`config.mk`:
```
export PLATFORM = ihp-sg13g2
export DESIGN_NAME = display_lector
export DESIGN_NICKNAME = d
export VERILOG_FILES = /design/src/rtl/display_lector.sv
export SDC_FILE = /design/constraint.sdc
export NUM_CORES = 1
export LEC_CHECK = 0
export ABC_AREA = 0
export BUFFER_PORTS_ARGS = -buffer_cell sg13g2_buf_1
export CAP_MARGIN = 20
export CORE_ASPECT_RATIO = 1.75
export CORE_MARGIN = 18
export CORE_UTILIZATION = 30
export DETAILED_ROUTE_END_ITERATION = 16
export PLACE_DENSITY = 0.55
export SETUP_SLACK_MARGIN = 0.05
export SLEW_MARGIN = 0
export SYNTH_ARGS = -nofsm -noshare
export SYNTH_HDL_FRONTEND = slang
export SYNTH_SLANG_ARGS = --single-unit
```
`constraint.sdc`:
```
create_clock -name clk -period 2.3 [get_ports clk]
set_clock_uncertainty 0.15 [all_clocks]
set_input_delay 0.23 -clock clk [delete_from_list [all_inputs] [get_ports clk]]
set_output_delay 0.23 -clock clk [all_outputs]
set_load 0.005 [all_outputs]
```
`src/rtl/display_lector.sv`:
```
// Purpose: observes a multiplexed 8-digit 7-segment display bus and recovers the shown hex digits.
// Latency: a pattern first seen in cycle N is captured, with outputs updated, in cycle N+ESTABLE.
// Backpressure: none; this is a passive monitor and it samples the display bus every cycle.
//
// Ports:
//   clk, reset       single clock; synchronous active-high reset
//   AN[7:0]          digit anodes, active-low; exactly one low bit selects the digit
//   Segmentos[7:0]   segments a..g on bits 7..1, dp on bit 0, all active-low
//   Digitos[31:0]    decoded nibble per digit, digit i at [4i+3:4i]
//   Validos[7:0]     per-digit flag: the nibble holds a valid decode
//   Nuevo / Error    one-cycle pulse per good / undecodable capture
//   Puntos[7:0]      decimal point per digit, present only when DP_CAPTURE_EN is defined
module display_lector #(
  parameter int ESTABLE = 4
) (
  input  logic        clk,
  input  logic        reset,
  input  logic [7:0]  AN,
  input  logic [7:0]  Segmentos,
  output logic [31:0] Digitos,
  output logic [7:0]  Validos,
  output logic        Nuevo,
  output logic        Error
`ifdef DP_CAPTURE_EN
  ,
  output logic [7:0]  Puntos
`endif
);

  localparam logic [1:0] IDLE      = 2'd0;
  localparam logic [1:0] ESPERA    = 2'd1;
  localparam logic [1:0] CAPTURADO = 2'd2;

  localparam logic [7:0] EST = 8'(ESTABLE);

  // Active-low segment patterns for 0..F. Only bits [7:1] are compared; dp is ignored.
  localparam logic [7:0] TABLA [0:15] = '{
    8'h03, 8'h9F, 8'h25, 8'h0D, 8'h99, 8'h49, 8'h41, 8'h1F,
    8'h01, 8'h19, 8'h11, 8'hC1, 8'h63, 8'h85, 8'h61, 8'h71
  };

  logic [1:0]  estado, est_nxt;
  logic [7:0]  cnt, cnt_nxt;
  logic [14:0] clave, clave_ant;
  logic [7:0]  anl;
  logic        califica;
  logic        captura;
  logic [2:0]  idx;
  logic        hit;
  logic [3:0]  nib;

  // Exactly one anode low: the inverted bus is a non-zero power of two.
  assign anl      = ~AN;
  assign califica = (anl != 8'd0) && ((anl & (anl - 8'd1)) == 8'd0);
  assign clave    = {AN, Segmentos[7:1]};

  always_comb begin
    idx = 3'd0;
    for (int i = 0; i < 8; i++) begin
      if (!AN[i]) idx = 3'(i);
    end
  end

  always_comb begin
    hit = 1'b0;
    nib = 4'd0;
    for (int i = 0; i < 16; i++) begin
      if (Segmentos[7:1] == TABLA[i][7:1]) begin
        hit = 1'b1;
        nib = 4'(i);
      end
    end
  end

  always_comb begin
    est_nxt = estado;
    cnt_nxt = cnt;
    captura = 1'b0;
    if (!califica) begin
      est_nxt = IDLE;
      cnt_nxt = 8'd0;
    end else begin
      case (estado)
        IDLE: begin
          est_nxt = ESPERA;
          cnt_nxt = 8'd1;
        end
        ESPERA: begin
          est_nxt = ESPERA;
          if (clave == clave_ant) cnt_nxt = (cnt == EST) ? cnt : cnt + 8'd1;
          else                    cnt_nxt = 8'd1;
        end
        CAPTURADO: begin
          if (clave != clave_ant) begin
            est_nxt = ESPERA;
            cnt_nxt = 8'd1;
          end
        end
        default: begin
          est_nxt = IDLE;
          cnt_nxt = 8'd0;
        end
      endcase
      // Capture happens on the same edge the count reaches ESTABLE, which also
      // covers ESTABLE=1 where the freshly loaded count already qualifies.
      if (est_nxt == ESPERA && cnt_nxt == EST) begin
        captura = 1'b1;
        est_nxt = CAPTURADO;
      end
    end
  end

  always_ff @(posedge clk) begin
    if (reset) begin
      estado    <= IDLE;
      cnt       <= 8'd0;
      clave_ant <= '0;
      Digitos   <= '0;
      Validos   <= '0;
      Nuevo     <= 1'b0;
      Error     <= 1'b0;
`ifdef DP_CAPTURE_EN
      Puntos    <= '0;
`endif
    end else begin
      estado    <= est_nxt;
      cnt       <= cnt_nxt;
      clave_ant <= clave;
      Nuevo     <= 1'b0;
      Error     <= 1'b0;
      if (captura) begin
        if (hit) begin
          Digitos[{idx, 2'b00} +: 4] <= nib;
          Validos[idx]               <= 1'b1;
          Nuevo                      <= 1'b1;
`ifdef DP_CAPTURE_EN
          Puntos[idx]                <= ~Segmentos[0];
`endif
        end else begin
          Validos[idx] <= 1'b0;
          Error        <= 1'b1;
        end
      end
    end
  end

endmodule

```
==> metrics.yaml, run 1 <==
status: "finished, violations left"
violations: "fanout limit"
fp.dieW_um: 153
insertion_delay_ps: 300
arrival_ps: 2110
first_pass_iters: 4
slew_headroom: 0.858
path_clk_slew_ps: 30
critPathKind: "reg -> reg"
synthMuxAreaShare: 0.0911
power.total_mw: 3.22
die_h_um: 241
cts_root_buf: "buf_8"
worst_pin_slew_ps: 357
routed_wl_um: 14700
gr-usage-all-layers: 0.0571
cts_tree: "done"
drv_cap: 0
grt_pass1_vias: 3390
netlist_instances: 430
drv_fanout: 1
max_freq_ghz: 0.481
core_area_sq_um: 23300
grt_max_degree: 17
htreeDepth: 4
synthXorXnorAreaFrac: 0.0425
wl_per_cell_um: 25.1
first_iter_violations: 141
crit_fanout: 7
drive_gt1_frac: 0.0511
ys_types: 32
synth_comb_area_leader: "simple AND/OR/NAND/NOR gates"
area_growth_syn_to_layout_pct: 23.2
ios: 60
vias: 3275
rows: 53
dp_hpwl_um: 11900
avgViaCountPerCell: 5.58
diodes: 0
tns_ps: 0
holdCritPathClass: "in -> reg"
start_util: 0.308
gp_congestion: 0.497
io_buffers: 58
ys_seq_elements: 67
critical_path_required_ps: 2330
synth_compound_area_frac: 0.0589
die-area_sq_um: 36800
cts_num_sinks: 67
startpoint: "cnt[0]"
crit_end: "Digitos[28]"
p_leak_nw: 936
hold_slack_ps: 10.6
synth_top_area_frac: 0.458
period_needed_ps: 2080
critPathLaunchType: "flip-flop"
cts_buffer_depth: 2
period_share: 0.903
yosysWarnings: 1
regToRegSetupSlack_ps: 220
grt_pass1_wl_um: 23000
reg2reg_from: "cnt[0]"
worstSetupEndpointType: "flip-flop"
setup-violations-final: 0
drv_slew: 0
fin_util: 0.380
synth.avg_cell_area_sq_um: 16.7
antenna_found_initial: 0
numCtsBuffers: 17
yosysSeqAreaShare: 0.458
hold_violations: 0
ys_top_cells_by_area: "dfrbpq_1 46%, mux2_1 9.1%, nor2b_1 6.2%"
synthSimpleGateAreaFrac: 0.279
n_tap_cell: 0
power_density_nw_per_um2: 364
nets: 594
peakVddDrop_uv: 4430
rsz0062_at_grt: "false"
ant_nets: 0
yosysTopAreaCell: "dfrbpq_1"
reg2reg_to: "Digitos[28]"
synthesis.area_sq_um: 7170
worst_r2r_path_depth: 8
synth_ff_type: "dfrbpq_1"
drc: 0
grt_remaining_overflow: 0
[cell usage in the layout (no fill, tap or decap), types with 5 or more instances in the layout]
| master | Yosys | layout |
|---|---|---|
| and2_1 | 6 | 6 |
| nand4_1 | 10 | 10 |
| or3_1 | 5 | 5 |
| buf_16 | 0 | 16 |
| nand3_1 | 11 | 11 |
| nor3_1 | 20 | 19 |
| dfrbpq_1 | 67 | 67 |
| buf_1 | 20 | 95 |
| xnor2_1 | 18 | 18 |
| nor2_1 | 44 | 44 |
| mux2_1 | 36 | 36 |
| a21oi_1 | 18 | 18 |
| a22oi_1 | 5 | 5 |
| nand2_1 | 13 | 13 |
| nor2b_1 | 49 | 49 |
| inv_1 | 12 | 25 |
| or2_1 | 6 | 6 |
| and3_1 | 7 | 7 |
| nor4_1 | 7 | 7 |
| o21ai_1 | 12 | 12 |
| tiehi | 1 | 67 |
| nand2b_1 | 17 | 17 |
[kinds of logic after synthesis]
| logic type | Yosys count |
|---|---|
| AO/OA/AOI/OAI | 42 |
| XOR/XNOR | 21 |
| buffers and inverters | 52 |
| flip-flops | 67 |
| multiplexers | 36 |
| other | 1 |
| AND/OR/NAND/NOR | 211 |
[synth_stat cells (5+ instances only)]
master and instances:
a21oi_1 18, a22oi_1 5, and2_1 6, and3_1 7, buf_1 20, buf_2 7, buf_4 9, dfrbpq_1 67
inv_1 12, mux2_1 36, nand2_1 13, nand2b_1 17, nand3_1 11, nand4_1 10, nor2_1 44, nor2b_1 49
nor3_1 20, nor4_1 7, o21ai_1 12, or2_1 6, or3_1 5, xnor2_1 18
[power by group]
group	switching, mW	internal (mW)	total [mW]
registers	0.00350	1.59	1.59
clock network	0.437	1.06	1.49
logic	0.0840	0.0445	0.129
total	0.524	2.69	3.22
[metrics by stage]
stage / setup slack [ps] / std cells / area (sq um)
global route: 59.7 / 587 / 8830
floorplan: 426 / 496 / 7650
finish: 223 / 587 / 8830
CTS: 115 / 583 / 8750
global placement: 125 / 552 / 7910
detailed placement: 70.5 / 552 / 7910
[flip-flops by register name, summed over array words and instances (netlist names)]
name and count:
Digitos 32, Error 1, Nuevo 1, Validos 8, clave_ant 15, cnt 8
estado 2
[critical path, stage by stage, from the launching register on]
cell	delay (ps)
dfrbpq_1	270
nor2b_1	140
a22oi_1	80
nor4_1	280
and4_1	280
nand3_1	90
buf_1	180
or4_1	320
mux2_1	170
[layout make-up]
class / count / area, sq um
clock buffers: 17 / 749
clock inverters: 13 / 70.8
fillers: 1519 / 14400
inverters: 12 / 65.3
multi-input cells: 310 / 3390
flip-flops and latches: 67 / 3280
tie cells: 67 / 486
repair buffers: 101 / 791
[per-layer routing]
| metal | global-route usage | routed length (um) | vias to the layer above | part of all wire |
|---|---|---|---|---|
| Metal5 | 0 | 0 | - | 0 |
| Metal4 | 0.00173 | 457 | 0 | 0.031 |
| Metal3 | 0.0779 | 5780 | 81 | 0.39 |
| Metal2 | 0.159 | 8480 | 1447 | 0.58 |
| Metal1 | - | - | 1747 | - |
[timing repair]
action	in CTS	in global routing
setup buffers	0	4
hold buffers	1	0
resized for setup	0	1
setup endpoints to repair	0	20
hold endpoints to repair	1	0
[how the worst min path moves through the flow]
stage / start / cells past startpoint / end
global route: AN[1] / 2 / clave_ant[8]
floorplan: Validos[4] / 2 / Validos[4]
global placement: Validos[4] / 2 / Validos[4]
detailed placement: Validos[4] / 2 / Validos[4]
finish: AN[0] / 2 / clave_ant[7]
CTS: AN[0] / 2 / clave_ant[7]
Power figures use the tool's default switching activity.
==> inputs of run 2 (changes only) <==
PLACE_DENSITY = unset   (was 0.55)
==> run 2 against run 1 <==
  * Core utilization is 0.26 points lower
  * The run still ends with fanout limit unresolved
  * Global-route usage about the same
  * Flip-flop and latch count unchanged
  * Final cell count unchanged
  * Clock-buffer cell count did not move
  * Highest routed layer unchanged
  * Non-clock buffer count unchanged
  * Worst hold slack improved by 3.1 ps
  * Critical endpoint is now Digitos[26]
  * Largest power group unchanged
==> metrics.yaml, run 2 (same netlist as run 1, synthesis figures left out) <==
status: "finished, violations left"
violations: "fanout limit"
arrival_ps: 2190  # +80 ps
path_clk_slew_ps: 30  # about the same
core_area_sq_um: 23300  # unchanged
fin_area_sq_um: 8770  # -0.68%
routed_wl_um: 14700  # -0.42%
cts_num_sinks: 67  # unchanged
fp.dieW_um: 153  # unchanged
reg2reg_to: "Digitos[26]"
period_share: 0.942  # +0.0386
numCtsBuffers: 17  # unchanged
diodes: 0  # unchanged
start_util: 0.308  # unchanged
io_buffers: 58  # unchanged
reg2reg_from: "cnt[1]"
critPathKind: "reg -> reg"
largest_reg_flops: 32  # unchanged
max_freq_ghz: 0.462  # -4.1%
gr-usage-all-layers: 0.0568  # -0.000242
vias: 3319  # +1.3%
drc: 0  # unchanged
setup-violations-final: 0  # unchanged
drv_slew: 0  # unchanged
avgViaCountPerCell: 5.65  # +1.3%
min-delay-start: "AN[4]"
largest_registers: "Digitos x32, clave_ant x15"
regToRegSetupSlack_ps: 130  # -90 ps
dp_hpwl_um: 11800  # -0.76%
area_growth_syn_to_layout_pct: 22.4
critical_path_required_ps: 2320  # about the same
period_needed_ps: 2170  # +88.8 ps
gp_congestion: 0.493  # -0.84%
cts_buffer_depth: 2  # unchanged
crit_fanout: 8  # +1
wl_per_cell_um: 25.0  # -0.42%
drv_fanout: 1  # unchanged
fin_util: 0.377  # -0.00257
grt_pass1_wl_um: 23100  # +0.13%
htreeDepth: 4  # unchanged
power_density_nw_per_um2: 366  # +0.51%
worst_pin_slew_ps: 385  # +28.4 ps
hold_path_end: "clave_ant[11]"
slew_headroom: 0.846  # -0.0113
layout_commonest_cell: "buf_1"
rows: 53  # unchanged
ios: 60  # unchanged
antenna_found_initial: 0  # unchanged
worst_r2r_path_depth: 7  # -1
critPathLaunchType: "flip-flop"
worstSetupEndpointType: "flip-flop"
holdCritPathClass: "in -> reg"
cts_tree: "done"
drv_cap: 0  # unchanged
die-area_sq_um: 36800  # unchanged
hold_violations: 0  # unchanged
hold_depth: 2  # unchanged
nets: 594  # unchanged
n_tap_cell: 0  # unchanged
metal3_length_um: 5670  # -1.9%
grt_remaining_overflow: 0  # unchanged
drive_gt1_frac: 0.0460  # -0.00511
wl_metal4_um: 365  # -20%
p_leak_nw: 945  # +0.95%
die_h_um: 241  # unchanged
ant_nets: 0  # unchanged
peakVddDrop_uv: 8040  # +82%
rsz0062_at_grt: "false"
tns_ps: 0  # unchanged
grt_max_degree: 17  # unchanged
grt_pass1_vias: 3389  # -0.029%
final_cell_mix: "98 x buf_1, 67 x dfrbpq_1, 67 x tiehi"
first_iter_violations: 215  # +52%
cts.repair.resized: 0  # unchanged
insertion_delay_ps: 290  # about the same
first_pass_iters: 4  # unchanged
cts_root_buf: "buf_8"
placed_area_sq_um: 7920  # about the same
wirelength_metal2_um: 8620  # +1.6%
regMostFlops: "Digitos"
run 2: changes by cell type in the layout (fill, tap and decap cells not counted):
cell,before,now
buf_1,95,98
buf_2,1,3
buf_4,2,0
buf_8,3,1
dlygate4sd3_1,1,0
nor3_1,19,20
nor3_2,4,3
run 2: worst max path at each step:
stage	from	slack (ps)	endpoint
2_1_floorplan	AN[1]	430	Digitos[26]
3_3_place_gp	Segmentos[5]	150	Digitos[27]
3_5_place_dp	Segmentos[5]	110	Digitos[26]
4_1_cts	cnt[0]	120	Digitos[26]
5_1_grt	cnt[1]	9	Digitos[26]
6_report	cnt[1]	130	Digitos[26]
run 2: worst max-delay path, stage by stage (launching register included):
cell and delay [ps]:
dfrbpq_1 270, nand4_1 310, a221oi_1 250, and4_1 250
nand3_1 110, buf_2 160, nor4_2 310, mux2_1 240
run 2: power breakdown:
group | internal [mW] | total, mW | switching (mW)
sequential | 1.59 | 1.59 | 0.00376
clock | 1.06 | 1.49 | 0.430
combinational | 0.0433 | 0.129 | 0.0855
total | 2.69 | 3.21 | 0.520
run 2: routing by layer:
metal | up-vias | GRT usage | share of wire
Metal1 | 1751 | - | -
Metal2 | 1488 | 0.158 | 0.59
Metal3 | 80 | 0.0792 | 0.39
Metal4 | 0 | 0 | 0.025
Metal5 | - | 0 | 0
run 2: repair_timing:
action | in CTS | in global routing
setup endpoints to repair | 0 | 5
hold buffers | 0 | 0
setup buffers | 0 | 5
run 2: metrics by stage:
stage	instances	total power [mW]	hold WS, ps	setup slack (ps)
4_1_cts	582	3.23	0.729	121
5_1_grt	587	3.30	8.32	8.66
6_report	587	3.21	13.7	134
3_5_place_dp	552	1.73	147	107
3_3_place_gp	552	1.73	132	146
2_1_floorplan	496	1.71	127	426
run 2: layout make-up:
class,instances,area (sq um)
Fill cell,1495,14500
Multi-Input combinational cell,310,3380
Sequential cell,67,3280
Clock buffer,17,749
Timing Repair Buffer,101,738
Tie cell,67,486
Clock inverter,13,70.8
Inverter,12,65.3
==> inputs of run 3 (changes only) <==
CTS_CLUSTER_SIZE = 6   (was unset)
clock period = 2.2 ns   (was 2.3 ns; I/O delays follow)
==> run 3 against run 2 <==
  * Final cell count rose by 1.4%
  * The flow still finishes with violations (fanout limit)
  * Register-to-register slack better by 50 ps
  * Worst setup slack gained 11 ps
  * Combinational power is 6% higher
  * Via count increased by 1.1%
  * Clock power increased by 5%
  * Power up 4.9%
  * Highest routed layer unchanged
  * Sequential share of layout area shrank 0.36 points
  * First-iteration DRC count is 18% lower
==> metrics.yaml, run 3 (same netlist as run 1, synthesis figures left out) <==
tns_ps: 0  # unchanged
drc: 0  # unchanged
grt_max_degree: 17  # unchanged
drv_slew: 0  # unchanged
regToRegSetupSlack_ps: 180  # +50 ps
die_h_um: 241  # unchanged
cts_root_buf: "buf_8"
worstSetupEndpointType: "flip-flop"
reg2reg_to: "Digitos[25]"
slew_headroom: 0.865  # +0.0183
layout_commonest_cell: "buf_1"
ant_nets: 0  # unchanged
ios: 60  # unchanged
crit_chain: "dlygate4sd3_1 > buf_1 > buf_2 > nand2_1 > xor2_1 > a21o_1 > o21ai_1 > buf_2 > nor3_2 > nand3_1 > buf_1 > mux2_1"
dp_hpwl_um: 11900  # +0.55%
reg2reg_from: "cnt[0]"
critPathKind: "in -> reg"
arrival_ps: 2080  # -110 ps
period_needed_ps: 2050
drv_cap: 0  # unchanged
holdCritPathClass: "in -> reg"
setup-violations-final: 0  # unchanged
path_clk_slew_ps: 30  # about the same
largest_registers: "Digitos x32, clave_ant x15"
area_growth_syn_to_layout_pct: 23.6
grt_pass1_vias: 3340  # -1.4%
hold_path_end: "clave_ant[0]"
rsz0062_at_grt: "false"
first_pass_iters: 4  # unchanged
rows: 53  # unchanged
numCtsBuffers: 17  # unchanged
status: "finished, violations left"
peakVddDrop_uv: 5230  # -35%
diodes: 0  # unchanged
drive_gt1_frac: 0.0521  # +0.00610
power.total_mw: 3.37  # +4.9%
gr-usage-all-layers: 0.0574  # +0.000538
grt_pass1_wl_um: 23000  # -0.31%
cts_tree: "done"
nets: 602  # +1.3%
cts_num_sinks: 67  # unchanged
core_area_sq_um: 23300  # unchanged
crit_fanout: 6  # -2
max_freq_ghz: 0.487
critPathLaunchType: "primary input"
routed_wl_um: 14900  # +1.4%
start_util: 0.308  # unchanged
hold_violations: 0  # unchanged
cp_slowest_cell: "dlygate4sd3_1"
final_cell_mix: "102 x buf_1, 67 x dfrbpq_1, 67 x tiehi"
n_fill_cell: 1507  # +0.80%
critPathBufInv: 5  # +4
regMostFlops: "Digitos"
critical_path_required_ps: 2220  # -100 ps
worst_r2r_path_depth: 9  # +2
die-area_sq_um: 36800  # unchanged
cp_slowest_stage_delay_ps: 350  # +40 ps
antenna_found_initial: 0  # unchanged
grt_remaining_overflow: 0  # unchanged
vias: 3356  # +1.1%
hold_depth: 2  # unchanged
gp_congestion: 0.494  # +0.16%
avgViaCountPerCell: 5.64  # -0.24%
largest_reg_flops: 32  # unchanged
worst_pin_slew_ps: 339  # -45.9 ps
fp.dieW_um: 153  # unchanged
first_iter_violations: 177  # -18%
power_density_nw_per_um2: 380  # +3.9%
violations: "fanout limit"
insertion_delay_ps: 300  # about the same
htreeDepth: 4  # unchanged
min-delay-start: "Segmentos[1]"
p_leak_nw: 935  # -1.0%
drv_fanout: 1  # unchanged
n_tap_cell: 0  # unchanged
critical_path.top_delay_family: "buffers and inverters"
io_buffers: 58  # unchanged
period_share: 0.934
cts_buffer_depth: 2  # unchanged
wl_per_cell_um: 25.0  # about the same
==> run 3: worst max-delay path by stage <==
stage,start,slack (ps),depth (start not counted),endpoint
final,AN[4],150,12,Digitos[23]
after global routing,AN[4],60,12,Digitos[18]
after CTS,cnt[2],80,7,Digitos[25]
after detailed placement,AN[5],70,9,Digitos[25]
after global placement,AN[5],120,9,Digitos[24]
after floorplan,AN[1],340,9,Digitos[26]
==> run 3: per-layer routing <==
| metal | vias up | routed length (um) | track usage |
|---|---|---|---|
| Metal5 | - | 0 | 0 |
| Metal4 | 0 | 431 | 0 |
| Metal3 | 88 | 5730 | 0.0771 |
| Metal2 | 1493 | 8690 | 0.163 |
| Metal1 | 1775 | - | - |
==> run 3: per-stage QoR <==
stage                     worst slack [ps]  std cells  instance area, sq um  utilization  hold slack, ps
after floorplan                        336        496                  7650            -             127
after global placement                 123        560                  7980        0.343             132
after detailed placement              74.4        560                  7980        0.343             135
after CTS                             80.5        591                  8810        0.379            3.67
after global routing                  58.1        595                  8860        0.381            6.65
final                                  146        595                  8860        0.381            16.8
==> run 3: where the power goes <==
part	switching [mW]	internal, mW	total, mW
combinational	0.0900	0.0474	0.137
clock	0.460	1.10	1.57
sequential	0.00354	1.66	1.67
total	0.553	2.81	3.37
==> run 3: repair_timing <==
| item | in CTS | in global routing |
|---|---|---|
| gates resized for setup | 0 | 3 |
| hold buffers | 1 | 0 |
| setup buffers | 0 | 4 |
| endpoints found under the setup margin | 0 | 35 |
| endpoints found under the hold margin | 1 | 0 |
==> run 3: worst register-to-register path: stages, from the launching register on <==
cell	delay (ps)
dfrbpq_1	180
buf_1	140
nor2b_1	130
a22oi_1	80
nor4_1	210
and4_1	270
nand3_1	100
buf_2	150
nor4_2	260
mux2_1	230
==> run 3: area by class of cell <==
class / count / area, sq um / area share
Multi-Input combinational cell: 310 / 3390 / 0.383
Sequential cell: 67 / 3280 / 0.370
Timing Repair Buffer: 109 / 816 / 0.0922
Clock buffer: 17 / 749 / 0.0846
Tie cell: 67 / 486 / 0.0549
Clock inverter: 13 / 70.8 / 0.00799
Inverter: 12 / 65.3 / 0.00737
